### src/rtl/rf_ctrl_pkg.sv
// Shared types and default sizes for the register-file write-port controller.
package rf_ctrl_pkg;

  localparam int ADDR_W   = 5;
  localparam int DATA_W   = 32;
  localparam int NUM_REGS = 32;

  // Controller modes: sweeping the register file, or arbitrating writeback.
  typedef enum logic {
    INIT = 1'b0,
    ARB  = 1'b1
  } state_t;

  // One writeback request as presented by a requester.
  typedef struct packed {
    logic              valid;
    logic [ADDR_W-1:0] addr;
    logic [DATA_W-1:0] data;
  } wb_req_t;

endpackage

### src/rtl/rr_arbiter2.sv
// Two-way round-robin arbiter: combinational grant, registered last-grant pointer.
// The pointer resets to 1 so requester 0 wins the first tie.
module rr_arbiter2 (
  input  logic clk,
  input  logic rst,
  input  logic en,
  input  logic valid0,
  input  logic valid1,
  output logic grant0,
  output logic grant1
);

  logic last_r;

  // Grant the sole requester, or on a tie the one not granted last.
  always_comb begin
    grant0 = 1'b0;
    grant1 = 1'b0;
    if (en) begin
      grant0 = valid0 & (~valid1 | last_r);
      grant1 = valid1 & (~valid0 | ~last_r);
    end else begin
      grant0 = 1'b0;
      grant1 = 1'b0;
    end
  end

  // Remember who was granted; hold the pointer when nobody is.
  always_ff @(posedge clk) begin
    if (rst) begin
      last_r <= 1'b1;
    end else if (grant0) begin
      last_r <= 1'b0;
    end else if (grant1) begin
      last_r <= 1'b1;
    end else begin
      last_r <= last_r;
    end
  end

endmodule

### src/rtl/rf_write_arbiter.sv
// Write-port sequencer for the 32x32 register file: sweeps all registers to
// INIT_VALUE after reset or on init_start, then round-robins ALU and load
// writebacks onto the single registered write port. Writes to x0 are accepted
// but never reach the port.
// Optional macro RF_WB_FORWARD_EN forwards the in-flight write to the read ports.
module rf_write_arbiter
  import rf_ctrl_pkg::*;
#(
  parameter int          NUM_REGS   = rf_ctrl_pkg::NUM_REGS,
  parameter int          ADDR_W     = rf_ctrl_pkg::ADDR_W,
  parameter int          DATA_W     = rf_ctrl_pkg::DATA_W,
  parameter logic [31:0] INIT_VALUE = 32'h0000_0000
) (
  input  logic              clk,
  input  logic              rst,
  input  logic              req0_valid,
  output logic              req0_ready,
  input  logic [ADDR_W-1:0] req0_addr,
  input  logic [DATA_W-1:0] req0_data,
  input  logic              req1_valid,
  output logic              req1_ready,
  input  logic [ADDR_W-1:0] req1_addr,
  input  logic [DATA_W-1:0] req1_data,
  input  logic              init_start,
  output logic              busy,
  output logic              rf_we,
  output logic [ADDR_W-1:0] rf_waddr,
  output logic [DATA_W-1:0] rf_wdata,
  input  logic [ADDR_W-1:0] rs1_addr,
  input  logic [ADDR_W-1:0] rs2_addr,
  input  logic [DATA_W-1:0] rf_rdata1,
  input  logic [DATA_W-1:0] rf_rdata2,
  output logic [DATA_W-1:0] rs1_data,
  output logic [DATA_W-1:0] rs2_data
);

  localparam int CNT_W = (NUM_REGS > 1) ? $clog2(NUM_REGS) : 1;
  localparam logic [CNT_W-1:0] LAST_CNT = CNT_W'(NUM_REGS - 1);

  state_t           state_r;
  logic [CNT_W-1:0] count_r;
  logic             arb_en_s;
  logic             grant0_s;
  logic             grant1_s;
  wb_req_t          req0_s;
  wb_req_t          req1_s;
  wb_req_t          sel_s;

  // Requests arbitrate only in ARB and only when no sweep is being requested.
  assign arb_en_s = (state_r == ARB) & ~init_start;
  assign busy     = (state_r == INIT);

  rr_arbiter2 u_rr (
    .clk    (clk),
    .rst    (rst),
    .en     (arb_en_s),
    .valid0 (req0_valid),
    .valid1 (req1_valid),
    .grant0 (grant0_s),
    .grant1 (grant1_s)
  );

  assign req0_ready = grant0_s;
  assign req1_ready = grant1_s;

  // Pack the requests and pick the granted one for the write port.
  always_comb begin
    req0_s = '{valid: req0_valid, addr: req0_addr, data: req0_data};
    req1_s = '{valid: req1_valid, addr: req1_addr, data: req1_data};
    if (grant1_s) begin
      sel_s = req1_s;
    end else begin
      sel_s = req0_s;
    end
  end

  // Mode FSM with the registered write port: sweep in INIT, one-cycle writeback in ARB.
  always_ff @(posedge clk) begin
    if (rst) begin
      state_r  <= INIT;
      count_r  <= '0;
      rf_we    <= 1'b0;
      rf_waddr <= '0;
      rf_wdata <= '0;
    end else begin
      case (state_r)
        INIT: begin
          rf_we    <= 1'b1;
          rf_waddr <= ADDR_W'(count_r);
          rf_wdata <= DATA_W'(INIT_VALUE);
          if (count_r == LAST_CNT) begin
            state_r <= ARB;
            count_r <= '0;
          end else begin
            state_r <= INIT;
            count_r <= count_r + {{(CNT_W-1){1'b0}}, 1'b1};
          end
        end
        ARB: begin
          count_r <= '0;
          if (init_start) begin
            state_r <= INIT;
            rf_we   <= 1'b0;
          end else if (grant0_s | grant1_s) begin
            state_r  <= ARB;
            rf_we    <= (sel_s.addr != {ADDR_W{1'b0}});
            rf_waddr <= sel_s.addr;
            rf_wdata <= sel_s.data;
          end else begin
            state_r <= ARB;
            rf_we   <= 1'b0;
          end
        end
        default: begin
          state_r <= INIT;
          count_r <= '0;
          rf_we   <= 1'b0;
        end
      endcase
    end
  end

`ifdef RF_WB_FORWARD_EN
  // Bypass the in-flight write to a read port addressing the same non-zero register.
  always_comb begin
    if (rf_we && (rf_waddr == rs1_addr) && (rs1_addr != {ADDR_W{1'b0}})) begin
      rs1_data = rf_wdata;
    end else begin
      rs1_data = rf_rdata1;
    end
    if (rf_we && (rf_waddr == rs2_addr) && (rs2_addr != {ADDR_W{1'b0}})) begin
      rs2_data = rf_wdata;
    end else begin
      rs2_data = rf_rdata2;
    end
  end
`else
  // Read data passes straight through from the register file.
  always_comb begin
    rs1_data = rf_rdata1;
    rs2_data = rf_rdata2;
  end
`endif

endmodule

### config.mk
export PLATFORM = ihp-sg13g2
export DESIGN_NAME = rf_write_arbiter
export DESIGN_NICKNAME = d
export VERILOG_FILES = /design/src/rtl/rf_ctrl_pkg.sv /design/src/rtl/rr_arbiter2.sv /design/src/rtl/rf_write_arbiter.sv
export SDC_FILE = /design/constraint.sdc
export NUM_CORES = 1
export LEC_CHECK = 0
export BUFFER_PORTS_ARGS = -buffer_cell sg13g2_buf_2
export CAP_MARGIN = 20
export CELL_PAD_IN_SITES_DETAIL_PLACEMENT = 1
export CELL_PAD_IN_SITES_GLOBAL_PLACEMENT = 1
export CORE_MARGIN = 20
export CORE_UTILIZATION = 25
export CTS_BUF_LIST = sg13g2_buf_4
export CTS_CLUSTER_DIAMETER = 50
export DETAILED_ROUTE_END_ITERATION = 7
export PLACE_DENSITY = 0.82
export SLEW_MARGIN = 0
export SYNTH_ARGS = -nofsm -noshare
export SYNTH_HDL_FRONTEND = slang
export SYNTH_SLANG_ARGS = --single-unit
### constraint.sdc
create_clock -name clk -period 1.1 [get_ports clk]
set_input_delay 0.11 -clock clk [delete_from_list [all_inputs] [get_ports clk]]
set_output_delay 0.11 -clock clk [all_outputs]
set_load 0.1 [all_outputs]
==> results of run 1 <==
==> what timing repair did <==
item,in CTS,in global routing
setup buffers,2,0
gates resized for setup,7,7
endpoints found under the setup margin,25,24
pin swaps,2,1
==> routing by layer <==
metal	GRT usage	vias up	routed length, um
Metal5	0	-	0
Metal4	0.00187	0	160
Metal1	-	1345	-
Metal3	0.101	36	6790
Metal2	0.142	1177	7320
==> layout by cell type (no fill, tap or decap), drive strengths merged, types with 4 or more instances in the layout <==
cell type	instances
nand2	6
nor3	8
buf	173
nand2b	4
nor2	71
tiehi	45
a21o	6
nand3	5
nor4	33
a21oi	7
inv	16
o21ai	37
dfrbpq	45
or3	5
==> registers in the layout (all words and copies together) (netlist names) <==
signal / count
count_r: 5
rf_waddr: 5
rf_wdata: 32
rf_we: 1
state_r: 1
u_rr.last_r: 1
==> power by group through the flow <==
| stage | sequential, mW | clock (mW) | combinational [mW] |
|---|---|---|---|
| after global placement | 2.26 | 0 | 0.220 |
| after CTS | 2.22 | 0.769 | 0.229 |
| after floorplan | 2.28 | 0 | 0.522 |
| final | 2.23 | 0.724 | 0.235 |
| after global routing | 2.22 | 0.825 | 0.257 |
| after detailed placement | 2.26 | 0 | 0.226 |
==> cells in the mapped netlist, types with 4 or more instances <==
| library cell | n |
|---|---|
| nand2b_1 | 4 |
| a21oi_1 | 7 |
| buf_1 | 78 |
| or3_1 | 5 |
| dfrbpq_1 | 45 |
| inv_1 | 12 |
| a21o_1 | 6 |
| nor2_1 | 71 |
| nor3_1 | 8 |
| o21ai_1 | 37 |
| buf_2 | 7 |
| nand2_1 | 6 |
| nor4_1 | 33 |
| nand3_1 | 5 |
==> through the flow <==
| step | instances | hold slack [ps] | instance area [sq um] | setup WS, ps | TNS, ps |
|---|---|---|---|---|---|
| final | 475 | 59.1 | 6210 | 59.6 | 0 |
| after global routing | 475 | 29.2 | 6210 | -15.4 | -15.4 |
| after CTS | 475 | 43.3 | 6160 | 10.9 | 0 |
| after detailed placement | 461 | 220 | 5980 | -49.7 | -619 |
| after global placement | 460 | 220 | 5970 | -16.6 | -68.6 |
| after floorplan | 387 | 230 | 5100 | 15.7 | 0 |
==> path summary, 6_finish.rpt <==
kind	startpoint	endpoint	slack [ps]
worst min register to register	rf_wdata[28]$_SDFFE_PP0P_	rf_wdata[28]$_SDFFE_PP0P_	320
worst min-delay path	req1_data[28]	rf_wdata[28]$_SDFFE_PP0P_	60
worst max-delay path	u_rr.last_r$_SDFFE_PP1P_	req0_ready	60
worst max register to register	u_rr.last_r$_SDFFE_PP1P_	rf_wdata[6]$_SDFFE_PP0P_	60
==> cell families (layout without fill, tap and decap cells) <==
| kind of cell | count (synthesis) | after routing | synth area share |
|---|---|---|---|
| AND/OR/NAND/NOR | 140 | 140 | 0.257 |
| buffers and inverters | 101 | 189 | 0.161 |
| AO/OA/AOI/OAI | 51 | 51 | 0.102 |
| flip-flops | 45 | 45 | 0.463 |
| XOR/XNOR | 4 | 4 | 0.0122 |
| other | 1 | 45 | 0.00152 |
| multiplexers | 1 | 1 | 0.00381 |
==> worst max-delay path, cell delays in order (launching register included) <==
cell and delay (ps):
dfrbpq_1 190, inv_1 50, a21o_2 150, buf_4 100, nor2_2 100, buf_16 110
==> area by class of cell <==
cell class                 count  area, sq um  area share
sequential                    45         2210       0.356
inverter                      13         85.3      0.0137
clock inverter                 3         16.3     0.00263
clock buffer                   9          131      0.0211
multi-input combinational    196         1820       0.293
tie                           45          327      0.0526
timing repair buffer         164         1620       0.262
==> results.md, run 1 <==
- Rows: 35
- Fin nets: 627
- Boundary Pins: 258
- Clock skew after layout: 4.46 ps
- Library cells used by synthesis: 29
- Area of the core: 0.0182 sq mm
- Max Fclk: 0.961 GHz
- Die Height: 178 um
- Pins Over Slew Limit: 0
- Largest net degree at the start of global routing: 9
- Internal Pwr Total: 2.63 mW
- Root buffer cell: buf_4
- Reg2Reg Depth: 7
- Total Power: 3.19 mW
- Slew @ Worst Pin: 229 ps
- Power Density: 513 mW/mm^2
- Top FF cell, synth: dfrbpq_1
- Antenna-violating nets left: 0
- Outcome: completed
- Clock buffer count from CTS: 9
- Total Wirelength: 14300 um
- Comb pwr share: 0.074
- Hold Violations, Final: 0
- Antenna violations before repair: 0
- Iter 0 DRT Violations: 80
- Fillers: 1384
- H-tree depth: 3
- Synthesized area: 0.00477 sq mm
- Clock Tree Buf Depth: 2
- Synth top area cells: dfrbpq_1 (46%), buf_1 (12%), nor2_1 (11%), nor4_1 (7.5%), o21ai_1 (7.0%)
- Critical Path Fanout Max: 6
- WP data arrival: a little over 900 ps
- CTS tree: built
- Clock transition at path regs: 50 ps
- Tcrit/Tclk final: 0.946
- Hold depth: 3
- Clk pwr share: 0.227
- RSZ-0062 raised after global routing: true
- Endpoint type of the worst setup path: output port
- Setup Crit Path Kind: register to output port
- #FFs+latches synth: 45
- Vias in the first global route: 2912
- Hold crit path type: primary input to register
- Leakage: approximately 730 nW
- # hold bufs at CTS: 0
- First-pass GRT wire length: 20900 um
- Fin crit period: 1040 ps
- Number of inserted diodes: 0
- Vias/cell: 5.39
- Register area share after synthesis: 0.463
- Seq pwr share: 0.699
- Average wire per standard cell: 30.0 um
- Die ar.: 0.0317 sq mm
- Core Util, Final: 0.340
- Sw Ratio: 0.173
- Via count: about 2600
- Share of cells above drive strength 1: 0.322
- CP required: 990 ps
- Synth area leader: dfrbpq_1
- Tap cells: 0
- Starting Density: 0.262
- Worst-Skew Late Latency: 230 ps
- Max-fanout violation count: 0
- DRC: 0
- Syn Area/Cell: ~14 sq um
- Die Width: 178 um
- Switching pwr: approximately 550 uW
- Grt total ovfl: 0
- Slew headroom: 0.909
- Max_cap viols: 0
- Post-DP HPWL: 11800 um
- Ys Warns: 1
- Area grow syn2layout: 30.2%
- DRT Pass-1 Iters: 4
- CP Launch Type: register
- Final setup fails: 0
- I/O Buffers: 119
- GRT Util Overall: 0.0600
- Yosys top cell area share: 0.463
- VDD IR max: 0.00392 V
- Gpl congestion: 0.520
- Clock Sinks: 45
- Mapped Cells: 343
Power figures use the tool's default switching activity.
==> run 2: changes to the inputs <==
Settings changed: REMOVE_ABC_BUFFERS from default to 1.
==> run 2 against run 1 <==
Net effect:
- setup slack got worse by 8.4 ps
- final cell count fell by 0.42%
- sequential cell count did not move
- combinational power barely moved
- wire length rose by 32%
- sequential share of layout area fell by 0.10 points
- critical endpoint unchanged
- largest cell class unchanged
- highest routed layer is now Metal5
==> results.md, run 2 (synthesized netlist as in run 1, its figures left out) <==
- Max_cap viols: 0 (unchanged)
- H-tree depth: 3 (unchanged)
- Area grow syn2layout: 30.5%
- GRT Util Overall: 0.0777 (+0.0177)
- Final cell count without fillers: 473 (-0.42%)
- CTS tree: built
- Boundary Pins: 258 (unchanged)
- Iter 0 DRT Violations: 99 (+24%)
- Average wire per standard cell: 39.9 um (+33%)
- Die Height: 178 um (unchanged)
- Clock transition at path regs: 50 ps (about the same)
- Comb pwr share: 0.075 (about the same)
- Max-fanout violation count: 0 (unchanged)
- Endpoint type of the worst setup path: output port
- CP Launch Type: register
- # hold bufs at CTS: 0 (unchanged)
- Commonest non-fill, non-tap cell in the layout: buf_2
- Internal Pwr Total: 2.64 mW (+0.24%)
- Outcome: completed
- Metal2 WL: 8170 um (+12%)
- Commonest cells after routing, fill and taps aside: buf_2 (125), nor2_1 (70), dfrbpq_1 (45), tiehi (45), o21ai_1 (37)
- Setup Crit Path Kind: register to output port
- First-pass GRT wire length: 25600 um (+22%)
- Postcts setup bufs: 0 (-2)
- Leakage: 733 nW (-0.21%)
- RSZ-0062 raised after global routing: true
- Power Density: 509 mW/mm^2 (-0.80%)
- Gpl congestion: 0.512 (-1.6%)
- DRC: 0 (unchanged)
- Seq pwr share: 0.704 (+0.005)
- Clock Tree Buf Depth: 2 (unchanged)
- Rows: 35 (unchanged)
- Hold crit path type: primary input to register
- Metal4 WL post-DR: 294 um (+84%)
- Clock buffer count from CTS: 9 (unchanged)
- Max Fclk: 0.953 GHz (-0.80%)
- Root buffer cell: buf_4
- Slew headroom: 0.907 (-0.00147)
- Top reg by flops: rf_wdata
- Total Wirelength: 18900 um (+32%)
- Max FFs per register: 32 (unchanged)
- Vias in the first global route: 3031 (+4.1%)
- Post-CTS sizing: 5 (-2)
- Metal3 WL post-DR: 8270 um (+22%)
- Grt total ovfl: 0 (unchanged)
- Tcrit/Tclk final: 0.953 (+0.00766)
- Antenna violations before repair: 0 (unchanged)
- Vias/cell: 5.75 (+6.7%)
- Slew @ Worst Pin: 233 ps (+3.68 ps)
- Sw Ratio: 0.166 (-0.00690)
- Largest net degree at the start of global routing: 9 (unchanged)
- CP required: 990 ps (about the same)
- Biggest regs: rf_wdata: 32 flops, count_r: 5 flops, rf_waddr: 5 flops
- Worst-Skew Late Latency: 230 ps (about the same)
- Via count: 2718 (+6.3%)
- Clk pwr share: 0.221 (-0.006)
- Top routing layer in use: Metal5
- Switching pwr: 527 uW (-4.5%)
- WP data arrival: 940 ps (about the same)
- Number of inserted diodes: 0 (unchanged)
- Slack of the worst reg-to-reg path: 100 ps (+40 ps)
- Fin nets: 625 (-0.32%)
- Area of the core: 0.0182 sq mm (unchanged)
- VDD IR max: 0.00519 V (+32%)
- Fillers: 1369 (-1.1%)
- Cell area after layout: 0.00622 sq mm (+0.20%)
- Starting Density: 0.262 (unchanged)
- Hold Violations, Final: 0 (unchanged)
- Final setup fails: 0 (unchanged)
- Pins Over Slew Limit: 0 (unchanged)
- Share of cells above drive strength 1: 0.321 (-0.000752)
- Fin crit period: 1050 ps (+8.43 ps)
- Critical Path Fanout Max: 8 (+2)
- Clock Sinks: 45 (unchanged)
- Clock skew after layout: 5.85 ps (+1.39 ps)
- Tap cells: 0 (unchanged)
- Antenna-violating nets left: 0 (unchanged)
- Post-DP Area: 0.00601 sq mm (+0.49%)
- Die ar.: 0.0317 sq mm (unchanged)
- Placed Cells: 461 (unchanged)
- Post-DP HPWL: 15800 um (+33%)
- DRT Pass-1 Iters: 4 (unchanged)
- I/O Buffers: 119 (unchanged)
- Die Width: 178 um (unchanged)
run 2: final cells by class:
class / count / area (sq um) / area share
timing repair buffer: 162 / 1670 / 0.268
sequential: 45 / 2200 / 0.355
inverter: 13 / 76.2 / 0.0123
clock buffer: 9 / 131 / 0.0210
clock inverter: 3 / 16.3 / 0.00263
tie: 45 / 327 / 0.0525
multi-input combinational: 196 / 1790 / 0.289
run 2: power groups by stage:
stage	logic [mW]	clock network [mW]	registers [mW]
finish	0.238	0.700	2.23
global route	0.261	0.794	2.22
CTS	0.237	0.733	2.23
detailed placement	0.236	0	2.26
global placement	0.229	0	2.26
floorplan	0.0511	0	2.28
run 2: routing by layer:
layer / global-route usage / vias to the layer above
Metal5: 0.0336 / -
Metal4: 0.00288 / 54
Metal3: 0.124 / 75
Metal2: 0.148 / 1254
Metal1: - / 1335
run 2: worst max-delay path, cell delays in order (launching register included):
cell	delay, ps
dfrbpq_1	200
inv_1	60
a21o_2	160
buf_8	100
nor2_2	90
buf_16	110
run 2: path summary, 6_finish.rpt:
| check | start | endpoint | depth (start not counted) |
|---|---|---|---|
| worst min register to register | rf_wdata[29]$_SDFFE_PP0P_ | rf_wdata[29]$_SDFFE_PP0P_ | 2 |
| worst max register to register | state_r$_SDFF_PP0_ | rf_wdata[13]$_SDFFE_PP0P_ | 6 |
| worst max-delay path | u_rr.last_r$_SDFFE_PP1P_ | req0_ready | 5 |
| worst min-delay path | req1_data[7] | rf_wdata[7]$_SDFFE_PP0P_ | 3 |
run 2: per-stage QoR:
| stage | setup slack, ps | hold slack (ps) | util | setup TNS [ps] | total power [mW] |
|---|---|---|---|---|---|
| finish | 51.2 | 66.2 | 0.341 | 0 | 3.17 |
| global route | -15.0 | 39.3 | 0.341 | -28.7 | 3.28 |
| CTS | 17.7 | 51.2 | 0.338 | 0 | 3.20 |
| detailed placement | -16.5 | 221 | 0.330 | -48.2 | 2.49 |
| global placement | 8.77 | 221 | 0.330 | 0 | 2.49 |
| floorplan | -942 | 168 | - | -24630 | 2.33 |
